### src/rtl/wb_regfile_sb.sv
// LC-3 writeback stage: source select, register file, N/Z/P status and a
// per-register busy scoreboard with optional write-through forwarding to
// the two decode read ports.
module wb_regfile_sb #(
  parameter int DATA_W   = 16,
  parameter int NUM_REGS = 8,
  parameter int BYPASS   = 1,
  localparam int AW      = $clog2(NUM_REGS)
) (
  input  logic              clock,
  input  logic              reset,
  input  logic              wb_valid,
  input  logic [1:0]        wb_sel,
  input  logic [AW-1:0]     wb_dr,
  input  logic              wb_setcc,
  input  logic [DATA_W-1:0] aluout,
  input  logic [DATA_W-1:0] memout,
  input  logic [DATA_W-1:0] pcout,
  input  logic [DATA_W-1:0] npc,
  input  logic              issue_valid,
  input  logic [AW-1:0]     issue_dr,
  input  logic [AW-1:0]     sr1,
  input  logic [AW-1:0]     sr2,
  output logic [DATA_W-1:0] d1,
  output logic [DATA_W-1:0] d2,
  output logic              sr1_busy,
  output logic              sr2_busy,
  output logic [2:0]        psr,
  output logic              sb_err
);

  logic [DATA_W-1:0] regs_q [NUM_REGS];
  logic [DATA_W-1:0] regs_d [NUM_REGS];
  logic [NUM_REGS-1:0] busy_q;
  logic [NUM_REGS-1:0] busy_d;
  logic [2:0]          psr_q;
  logic [2:0]          psr_d;
  logic                sb_err_q;
  logic                sb_err_d;
  logic [DATA_W-1:0]   wr_data;

  // Writeback source select.
  always_comb begin
    wr_data = aluout;
    case (wb_sel)
      2'd0:    wr_data = aluout;
      2'd1:    wr_data = memout;
      2'd2:    wr_data = pcout;
      default: wr_data = npc;
    endcase
  end

  genvar gi;
  generate
    for (gi = 0; gi < NUM_REGS; gi++) begin : g_reg
      // Next value of one register and its busy bit; a new issue outranks a
      // same-cycle writeback because the newer instruction is still pending.
      always_comb begin
        regs_d[gi] = regs_q[gi];
        busy_d[gi] = busy_q[gi];
        if (wb_valid && (wb_dr == AW'(gi))) begin
          regs_d[gi] = wr_data;
          busy_d[gi] = 1'b0;
        end
        if (issue_valid && (issue_dr == AW'(gi))) begin
          busy_d[gi] = 1'b1;
        end
      end

      // Register storage; reset clears contents.
      always_ff @(posedge clock) begin
        if (reset) begin
          regs_q[gi] <= '0;
        end else begin
          regs_q[gi] <= regs_d[gi];
        end
      end
    end
  endgenerate

  // Status flags and sticky scoreboard error, judged on the pre-update busy bit.
  always_comb begin
    psr_d    = psr_q;
    sb_err_d = sb_err_q;
    if (wb_valid && wb_setcc) begin
      if (wr_data[DATA_W-1])    psr_d = 3'b100;
      else if (wr_data == '0)   psr_d = 3'b010;
      else                      psr_d = 3'b001;
    end
    if (wb_valid && !busy_q[wb_dr]) begin
      sb_err_d = 1'b1;
    end
  end

  // Scoreboard, status and error flops.
  always_ff @(posedge clock) begin
    if (reset) begin
      busy_q   <= '0;
      psr_q    <= 3'b000;
      sb_err_q <= 1'b0;
    end else begin
      busy_q   <= busy_d;
      psr_q    <= psr_d;
      sb_err_q <= sb_err_d;
    end
  end

  // Read ports with optional forwarding of this cycle's writeback; a source
  // being written (and not re-issued this cycle) is reported as not busy.
  always_comb begin
    d1       = regs_q[sr1];
    d2       = regs_q[sr2];
    sr1_busy = busy_q[sr1];
    sr2_busy = busy_q[sr2];
    if (BYPASS != 0) begin
      if (wb_valid && (wb_dr == sr1)) begin
        d1 = wr_data;
        if (!(issue_valid && (issue_dr == sr1))) sr1_busy = 1'b0;
      end
      if (wb_valid && (wb_dr == sr2)) begin
        d2 = wr_data;
        if (!(issue_valid && (issue_dr == sr2))) sr2_busy = 1'b0;
      end
    end
  end

  assign psr    = psr_q;
  assign sb_err = sb_err_q;

endmodule

### config.mk
export PLATFORM = ihp-sg13g2
export DESIGN_NAME = wb_regfile_sb
export DESIGN_NICKNAME = d
export VERILOG_FILES = /design/src/rtl/wb_regfile_sb.sv
export SDC_FILE = /design/constraint.sdc
export NUM_CORES = 1
export LEC_CHECK = 0
export ABC_CLOCK_PERIOD_IN_PS = 3600
export BUFFER_PORTS_ARGS = -buffer_cell sg13g2_buf_2
export CAP_MARGIN = 0
export CORE_MARGIN = 20
export CORE_UTILIZATION = 35
export CTS_CLUSTER_SIZE = 4
export DETAILED_ROUTE_END_ITERATION = 10
export SLEW_MARGIN = 20
export SYNTH_ARGS = -nofsm -noshare
export SYNTH_HDL_FRONTEND = slang
export SYNTH_SLANG_ARGS = --single-unit
### constraint.sdc
create_clock -name clock -period 3.6 [get_ports clock]
set_input_delay 0.72 -clock clock [delete_from_list [all_inputs] [get_ports clock]]
set_output_delay 0.72 -clock clock [all_outputs]
set_load 0.02 [all_outputs]
* Word-level counts from Yosys, hierarchy flattened *
Memories as Yosys holds them, arrays and structs flattened.
Index checks and enable logic that the tools add are counted.

cells by class
  muxes and demuxes = 50
  $lt $le $gt $ge = 3
  bitwise operators = 8
  reductions and logical operators = 43
  eq/ne operators = 28

operators with widths
  operator            count
  $mux 16             18
  $pmux 16 s3         1
  $mux 1              26
  $eq 3x3->1 const B  8
  $logic_and 1x1->1   22
  $logic_not 16->1    1
  $reduce_and 2->1    8
  $reduce_bool 2->1   8
  $eq 3x2->1 const B  4
  $eq 3x3->1          4
  $lt 3x4->1 const B  3
  $bmux 1 s3          3
  $ne 1x1->1 const B  8
  $or 1x1->1          8
  $eq 3x1->1 const B  2
  $logic_not 3->1     2
  $mux 3              1
  $eq 2x1->1 const B  1
  $eq 2x2->1 const B  1
  $logic_not 2->1     1
  $mux 2              1
  $logic_not 1->1     1

word-level totals
  logic and storage cells = 143
  flip-flop bits (word level) = 12
  memory bits (writable) = 128
  input port bits = 83
  memories kept = 1

memory list
  memory  depth  width  read ports  clocked after Yosys merged registers in  wr ports  RTL line  source
  regs_q  8      16     2           0                                        8         32        logic [DATA_W-1:0] regs_q [NUM_REGS];

* Depth between registers and ports, before layout *
Gate-level depths: netlist of run 1.

  depth in word-level cells = 5
  gate-level depth with buffers = 8
  depth with buffers taken out = 4

* Worst setup path before layout of run 1 *
Ideal clock, no wire load.

  path kind = input port to output port
  from = in sr2[2]
  to = out d2[10]
  stages = 6
  arrival = 1,564 ps
  setup slack = 1,316 ps
  data required time = 2,880 ps
  buffers on the path = 2
  cell sequence = buf_4 buf_2 mux4_1 mux2_1 nand2_1 o21ai_1

on the way
  longest elaborated chain between the ends = 3
  elaborated cells on any way between the ends = 4
  classes of those cells = eq/ne (1); mux (1); reduce/logical (1); memory (1)

RTL lines
  what                                                  RTL line  source
  from (decl)                                           23        input logic [AW-1:0] sr2,
  branches (longest 2 deep; another with $mem_v2 8x16)  --
  $mux 16 (*)                                           120       if (wb_valid && (wb_dr == sr2)) begin
  to (decl)                                             25        output logic [DATA_W-1:0] d2,

Every way passes the cells marked *.

* Worst setup path in the final report of run 1 *
  from = in sr1[0]
  to = out d1[12]

on the way
  longest elaborated chain between the ends = 3
  elaborated cells on any way between the ends = 4
  classes of those cells = eq/ne (1); mux (1); reduce/logical (1); memory (1)

RTL lines
  what                                                  RTL line  source
  from (decl)                                           22        input logic [AW-1:0] sr1,
  branches (longest 2 deep; another with $mem_v2 8x16)  --
  $mux 16 (*)                                           116       if (wb_valid && (wb_dr == sr1)) begin
  to (decl)                                             24        output logic [DATA_W-1:0] d1,

Marks and branches as above.

==> flow_metrics.py, run 1 <==
metrics = {
    "cts": {
        "cts_sinks": 140,
        "clk_latency_ps": 370,
        "cts_made_buffers": 49,
        "ctsHoldBuffers": 0,
        "cts-root-buf": "buf_8",
        "cts_tree": "built",
        "postCtsSetupBuffers": 0,
        "htreeDepth": 5,
        "clk_pin_slew_ps": 20,
        "cts_buffer_depth": 3,
        "cts_resized": 0,
    },
    "timing": {
        "slew_viol_final": 0,
        "final_period_minus_worst_setup_slack_ps": 2880,
        "clock_skew_ps": 2.38,
        "rsz0062_at_grt": "false",
        "hold_viol": 0,
        "setup_viol": 0,
        "drv_fanout": 1,
        "setup_tns_ps": 0,
        "max_freq_ghz": 0.347,
        "timing.final.crit_share": 0.801,
        "setup_slack_ps": 717,
        "relSlewSlack": 0.806,
        "tightest_slew_ps": 485,
    },
    "floorplan": {
        "die-area_sq_um": 65200,
        "rows": 56,
        "die_w_um": 255,
        "ios": 121,
        "start_util": 0.356,
        "tap_cells": 0,
        "die_y_um": 255,
        "core_sq_um": 45500,
    },
    "synthesis": {
        "ys.flop_type": "dfrbpq_1",
        "ys.warnings.count": 1,
        "synth_area_leaders": "dfrbpq_1 42%, mux4_1 20%, o21ai_1 9.5%",
        "synth-seq-area-share": 0.423,
        "synth_cells": 834,
        "synth_area_per_cell_sq_um": 19.4,
        "synthDistinctLibCells": 29,
        "syn-cell-area_sq_um": 16200,
        "synth_most_common_cell": "nand2_1",
        "ys_top_cells_by_count": "174 x nand2_1, 170 x o21ai_1, 140 x dfrbpq_1",
        "synth_top_area_share": 0.423,
        "synth_top_cell_by_area": "dfrbpq_1",
        "ys_ff_latch": 140,
    },
    "place": {
        "dp_slack_ps": 742,
        "place_congestion": 0.557,
        "port_buffers": 120,
        "placedCellCount": 1115,
        "dp_hpwl_um": 30200,
    },
    "grt": {
        "use_metal2": 0.163,
        "grt_max_degree": 17,
        "grt_use_total": 0.0771,
        "metal3_usage": 0.146,
        "grt_busiest_layer": "Metal2",
        "overflow": 0,
        "grt_use_metal4": 0.000401,
        "grt_pass1_vias": 7662,
        "grt_pass1_wl_um": 56500,
        "antenna_found_initial": 0,
    },
    "worst_setup_path": {
        "worstPathRequired_ps": 2880,
        "startpoint_type": "input port",
        "worstPathArrival_ps": 2160,
        "critPathMaxFanout": 8,
        "reg2regPathDepth": 4,
        "critical_path_class": "in -> out",
        "crit_path_end_kind": "primary output",
    },
    "job": {
        "drv_cap": 0,
    },
    "route": {
        "viasPerCell": 6.13,
        "first_pass_iters": 5,
        "drtAntennaViolNets": 0,
        "wire_per_inst_um": 32.4,
        "drc": 0,
        "vias": 7211,
        "drt_iter0_markers": 335,
        "wl_um": 38100,
    },
    "min_path": {
        "hp-class": "reg -> reg",
        "holdPathStages": 2,
    },
    "finish": {
        "drive_gt1_frac": 0.168,
        "syn2layout_area_growth_pct": 20.8,
        "final_util": 0.431,
        "n_antenna_cell": 0,
        "nFillCells": 2770,
        "stdcell_count": 1176,
        "nNetsFinal": 1249,
    },
    "power": {
        "power_mw": 4.55,
        "p_leak_nw": 1730,
        "pwr_density_cell_nw_per_um2": 232,
        "vdd_drop_max_uv": 4170,
    },
    "outcome": {
        "violations": "max-fanout violations",
        "status": "finished with violations",
    },
}
[logic make-up after synthesis]
logic type                share of synthesized area
AOI/OAI and AO/OA                             0.117
xor gates and xnor gates                    0.00895
buffers and inverters                        0.0724
DFF                                           0.423
muxes                                         0.255
other                                      0.000447
and+or+nand+nor                               0.124
[sequential cells by signal (all words and copies together) (netlist names)]
name / cells
regs_q: 128
busy_q: 8
psr: 3
sb_err: 1
[path summary, 6_finish.rpt]
path,slack [ps],start,end
min reg2reg,290,psr[1],psr[1]
max reg2reg,2830,busy_q[2],sb_err
min,290,psr[1],psr[1]
max,720,sr1[0],d1[12]
[critical path, cell delays in order]
cell and delay [ps]:
buf_2 130, buf_1 210, buf_1 270, buf_1 270, mux4_1 200, mux2_1 140, nand2_1 50, o21ai_1 50
buf_2 120
[layer usage]
layer,wire [um],share of wire,vias up
Metal5,0,0,-
Metal4,703,0.018,0
Metal3,20200,0.53,114
Metal2,17200,0.45,3350
Metal1,-,-,3747
[layout make-up]
type / instances / area [sq um] / share of cell area
Timing Repair Buffer: 226 / 1860 / 0.0951
Clock buffer: 49 / 1500 / 0.0768
Inverter: 20 / 109 / 0.00556
Tie cell: 140 / 1020 / 0.0518
Sequential cell: 140 / 6860 / 0.350
Multi-Input combinational cell: 589 / 8180 / 0.417
Clock inverter: 12 / 65.3 / 0.00333
[stage by stage]
stage	hold slack, ps	instance area (sq um)
after floorplan	272	17200
after global placement	281	18000
after detailed placement	286	18000
after CTS	293	19600
after global routing	305	19600
final	289	19600
[cell usage in the layout, fill, tap and decap left out, types with 10 or more instances in the layout]
cell type	instances
a22oi_1	16
buf_1	103
buf_16	16
buf_2	123
buf_8	33
dfrbpq_1	140
inv_1	32
mux2_1	47
mux4_1	86
nand2_1	174
nand2b_1	22
nand3_1	19
o21ai_1	170
tiehi	140
xnor2_1	10
[report_power, final]
| part | internal, mW | switching [mW] | total [mW] |
|---|---|---|---|
| logic | 0.215 | 0.244 | 0.459 |
| registers | 2.16 | 0.0210 | 2.18 |
| clock network | 1.33 | 0.588 | 1.92 |
| total | 3.70 | 0.853 | 4.55 |
No activity file was read; power rests on OpenSTA's default activity.
==> run 2: changes to the inputs <==
Settings changed: ABC_CLOCK_PERIOD_IN_PS 3600 to 2400.
Clock period 3.6 ns to 2.4 ns, I/O delays scaled along.
==> flow_metrics.py, run 2 (synthesis gave the netlist of run 1 again) <==
metrics = {
    "timing": {
        "drv_fanout": 1,
        "hold_viol": 0,
        "clock_skew_ps": 3.93,
        "timing.final.crit_share": 0.882,
        "setup_viol": 0,
        "setup_tns_ps": 0,
        "relSlewSlack": 0.837,
        "tightest_slew_ps": 408,
        "fin_hold_ws_ps": 287,
        "slew_viol_final": 0,
        "rsz0062_at_grt": "false",
        "max_freq_ghz": 0.472,
        "final_period_minus_worst_setup_slack_ps": 2120,
    },
    "cts": {
        "cts_tree": "built",
        "cts_buffer_depth": 3,
        "htreeDepth": 5,
        "cts_sinks": 140,
        "cts-root-buf": "buf_8",
        "cts_resized": 0,
        "clk_pin_slew_ps": 30,
        "postCtsSetupBuffers": 0,
        "cts_made_buffers": 49,
        "ctsHoldBuffers": 0,
        "clk_latency_ps": 370,
    },
    "floorplan": {
        "ios": 121,
        "die_w_um": 255,
        "die-area_sq_um": 65200,
        "rows": 56,
        "start_util": 0.356,
        "die_y_um": 255,
        "core_sq_um": 45500,
        "tap_cells": 0,
    },
    "route": {
        "drc": 0,
        "metal4_length_um": 1240,
        "vias": 7255,
        "dr_wl_metal3_um": 19500,
        "metal2_length_um": 17100,
        "wire_per_inst_um": 31.9,
        "first_pass_iters": 4,
        "drtAntennaViolNets": 0,
        "wl_um": 38100,
        "viasPerCell": 6.08,
        "drt_iter0_markers": 309,
    },
    "worst_setup_path": {
        "r2r-end": "sb_err",
        "worstPathArrival_ps": 1640,
        "r2r-start": "busy_q[2]",
        "crit_path_end": "d1[11]",
        "crit_path_end_kind": "primary output",
        "worstPathRequired_ps": 1920,
        "reg2regPathDepth": 4,
        "worst-r2r-setup-slack_ps": 1680,
        "critPathMaxFanout": 8,
        "startpoint_type": "input port",
        "worstSetupStartpoint": "sr1[2]",
        "critical_path_class": "in -> out",
    },
    "power": {
        "pwr_density_cell_nw_per_um2": 346,
        "power.share.switching": 0.187,
        "power_mw": 6.84,
        "p_sw_mw": 1.28,
        "p_seq_frac": 0.478,
        "pwr-share-clk": 0.420,
        "p_leak_nw": 1730,
        "power_frac_comb": 0.101,
        "vdd_drop_max_uv": 4740,
        "power.internal_mw": 5.56,
    },
    "grt": {
        "antenna_found_initial": 0,
        "grt_max_degree": 17,
        "overflow": 0,
        "grt_pass1_vias": 7848,
        "grt_use_total": 0.0773,
        "grt_pass1_wl_um": 57100,
    },
    "finish": {
        "n_antenna_cell": 0,
        "nNetsFinal": 1267,
        "final_cell_mix": "174 x nand2_1, 170 x o21ai_1, 140 x dfrbpq_1, 140 x tiehi, 131 x buf_2",
        "fin_area_sq_um": 19800,
        "syn2layout_area_growth_pct": 22.0,
        "largest_register": "regs_q",
        "stdcell_count": 1194,
        "largest_reg_flops": 128,
        "final_common_cell": "nand2_1",
        "drive_gt1_frac": 0.175,
    },
    "outcome": {
        "violations": "max-fanout violations",
        "status": "finished with violations",
    },
    "job": {
        "drv_cap": 0,
    },
    "place": {
        "port_buffers": 120,
        "dp_hpwl_um": 30400,
        "place_area_sq_um": 18200,
        "placedCellCount": 1133,
        "place_congestion": 0.563,
    },
    "min_path": {
        "hp-class": "in -> reg",
    },
}
## run 2: changes by cell type in the layout (fill, tap and decap cells not counted)
cell	before	now
buf_4	0	1
buf_8	33	35
buf_1	103	110
buf_2	123	131
## run 2: worst min path at each step
stage | startpoint | endpoint | slack [ps] | cells past startpoint
after floorplan | regs_q[4][10] | regs_q[4][10] | 270 | 2
after global placement | regs_q[0][3] | regs_q[0][3] | 280 | 2
after detailed placement | regs_q[2][15] | regs_q[2][15] | 290 | 2
after CTS | reset | psr[2] | 270 | 2
after global routing | reset | psr[2] | 280 | 2
final | reset | psr[2] | 290 | 2
## run 2: power by group through the flow
stage | logic [mW] | registers, mW | clock network [mW]
floorplan | 0.507 | 3.28 | 0
global placement | 0.688 | 3.29 | 0
detailed placement | 0.694 | 3.30 | 0
CTS | 0.697 | 3.27 | 2.89
global route | 0.753 | 3.27 | 3.01
finish | 0.693 | 3.27 | 2.87
## run 2: worst max-delay path, stage by stage
cell     delay (ps)
buf_2           130
buf_1           370
mux4_1          320
mux2_1          120
nand2_1          40
o21ai_1          50
buf_2           120
## run 2: final cells by class
class | instances | area, sq um
clock inverters | 12 | 65.3
clock buffers | 49 | 1500
multi-input cells | 589 | 8180
fillers | 2696 | 25700
tie cells | 140 | 1020
flip-flops and latches | 140 | 6860
repair buffers | 244 | 2050
inverters | 20 | 109
## run 2: metrics by stage
step	setup WS, ps	util
detailed placement	262	0.400
floorplan	596	-
global route	187	0.435
CTS	259	0.435
global placement	268	0.400
finish	283	0.435
## run 2: layer usage
layer / vias up / share of wire / track usage
Metal1: 3784 / - / -
Metal2: 3335 / 0.45 / 0.161
Metal3: 125 / 0.51 / 0.144
Metal4: 11 / 0.033 / 0.00327
Metal5: - / 0.0077 / 0.00217
==> run 3: changes to the inputs <==
Settings changed: CORE_MARGIN 20 to 22, REMOVE_ABC_BUFFERS set to 1.
==> flow_metrics.py, run 3 (synthesis gave the netlist of run 1 again) <==
metrics = {
    "finish": {
        "nNetsFinal": 1259,
        "largest_reg_flops": 128,
        "n_antenna_cell": 0,
        "nFillCells": 2748,
        "final_common_cell": "nand2_1",
        "syn2layout_area_growth_pct": 21.6,
        "final_cell_mix": "174 x nand2_1, 170 x o21ai_1, 140 x dfrbpq_1, 140 x tiehi, 135 x buf_2",
        "largest_register": "regs_q",
        "drive_gt1_frac": 0.180,
    },
    "timing": {
        "clock_skew_ps": 4.44,
        "final_period_minus_worst_setup_slack_ps": 2170,
        "fin_hold_ws_ps": 285,
        "max_freq_ghz": 0.462,
        "relSlewSlack": 0.854,
        "setup_tns_ps": 0,
        "hold_viol": 0,
        "drv_fanout": 1,
        "slew_viol_final": 0,
        "setup_viol": 0,
        "rsz0062_at_grt": "false",
        "tightest_slew_ps": 366,
        "timing.final.crit_share": 0.902,
    },
    "floorplan": {
        "rows": 56,
        "tap_cells": 0,
        "die_w_um": 259,
        "start_util": 0.356,
        "die_y_um": 259,
        "core_sq_um": 45500,
        "die-area_sq_um": 67200,
        "ios": 121,
    },
    "route": {
        "first_pass_iters": 4,
        "drtAntennaViolNets": 0,
        "vias": 7436,
        "drt_iter0_markers": 373,
        "wl_um": 40300,
        "viasPerCell": 6.27,
        "wire_per_inst_um": 34.0,
        "drc": 0,
    },
    "cts": {
        "ctsHoldBuffers": 0,
        "cts_resized": 0,
        "cts_tree": "built",
        "clk_latency_ps": 370,
        "postCtsSetupBuffers": 0,
        "cts_made_buffers": 49,
        "htreeDepth": 5,
        "cts-root-buf": "buf_8",
        "cts_buffer_depth": 3,
        "clk_pin_slew_ps": 20,
        "cts_sinks": 140,
    },
    "worst_setup_path": {
        "critical_path_class": "in -> out",
        "critPathMaxFanout": 8,
        "worstPathArrival_ps": 1690,
        "reg2regPathDepth": 4,
        "worstPathRequired_ps": 1920,
        "startpoint_type": "input port",
        "crit_path_end_kind": "primary output",
    },
    "power": {
        "power.share.switching": 0.187,
        "power.internal_mw": 5.56,
        "power_mw": 6.84,
        "pwr-share-clk": 0.419,
        "vdd_drop_max_uv": 23700,
        "p_leak_nw": 1720,
        "p_seq_frac": 0.478,
        "pwr_density_cell_nw_per_um2": 347,
        "p_sw_mw": 1.28,
        "power_frac_comb": 0.103,
    },
    "outcome": {
        "violations": "max-fanout violations",
        "status": "finished with violations",
    },
    "grt": {
        "antenna_found_initial": 0,
        "grt_max_degree": 17,
        "overflow": 0,
        "grt_pass1_wl_um": 59200,
        "grt_use_total": 0.0778,
        "grt_pass1_vias": 7757,
    },
    "place": {
        "dp_hpwl_um": 31300,
        "place_congestion": 0.548,
        "port_buffers": 120,
    },
    "job": {
        "drv_cap": 0,
    },
    "min_path": {
        "hp-class": "reg -> reg",
        "holdPathStages": 2,
    },
}
-- run 3: changes by cell type in the layout (fill, tap and decap cells not counted), sizes merged --
cell  before  now
buf      293  285
-- run 3: routing by layer --
layer / up-vias / track usage / wire length (um)
Metal3: 162 / 0.134 / 19200
Metal1: 3759 / - / -
Metal5: - / 0 / 0
Metal4: 0 / 0.00224 / 1160
Metal2: 3515 / 0.179 / 19900
-- run 3: final timing paths --
| check | to | slack (ps) | from |
|---|---|---|---|
| min | psr[1] | 290 | psr[1] |
| min reg2reg | psr[1] | 290 | psr[1] |
| max | d1[0] | 230 | sr1[2] |
| max reg2reg | sb_err | 1650 | busy_q[2] |
-- run 3: final cells by class --
class                           instances  area [sq um]  area share
Inverter                               20           109     0.00552
Clock buffer                           49          1500      0.0762
Clock inverter                         12          65.3     0.00331
Multi-Input combinational cell        589          8180       0.415
Sequential cell                       140          6860       0.348
Timing Repair Buffer                  236          2000       0.101
Tie cell                              140          1020      0.0515
-- run 3: critical path, stage by stage --
cell	delay (ps)
buf_2	160
buf_1	350
mux4_1	320
mux2_1	120
nand2_1	40
o21ai_1	80
buf_2	130
-- run 3: power by group through the flow --
stage / Combinational, mW / Sequential [mW] / Clock (mW)
final: 0.704 / 3.27 / 2.87
after floorplan: 0.377 / 3.28 / 0
after detailed placement: 0.700 / 3.29 / 0
after CTS: 0.703 / 3.27 / 2.87
after global placement: 0.693 / 3.29 / 0
after global routing: 0.758 / 3.27 / 2.98
-- run 3: per-stage QoR --
| step | area (sq um) | instances | utilization | setup WS, ps |
|---|---|---|---|---|
| detailed placement | 18200 | 1125 | 0.399 | 218 |
| CTS | 19700 | 1186 | 0.433 | 213 |
| floorplan | 16200 | 889 | - | -55.4 |
| finish | 19700 | 1186 | 0.433 | 234 |
| global route | 19700 | 1186 | 0.433 | 138 |
| global placement | 18200 | 1125 | 0.399 | 195 |
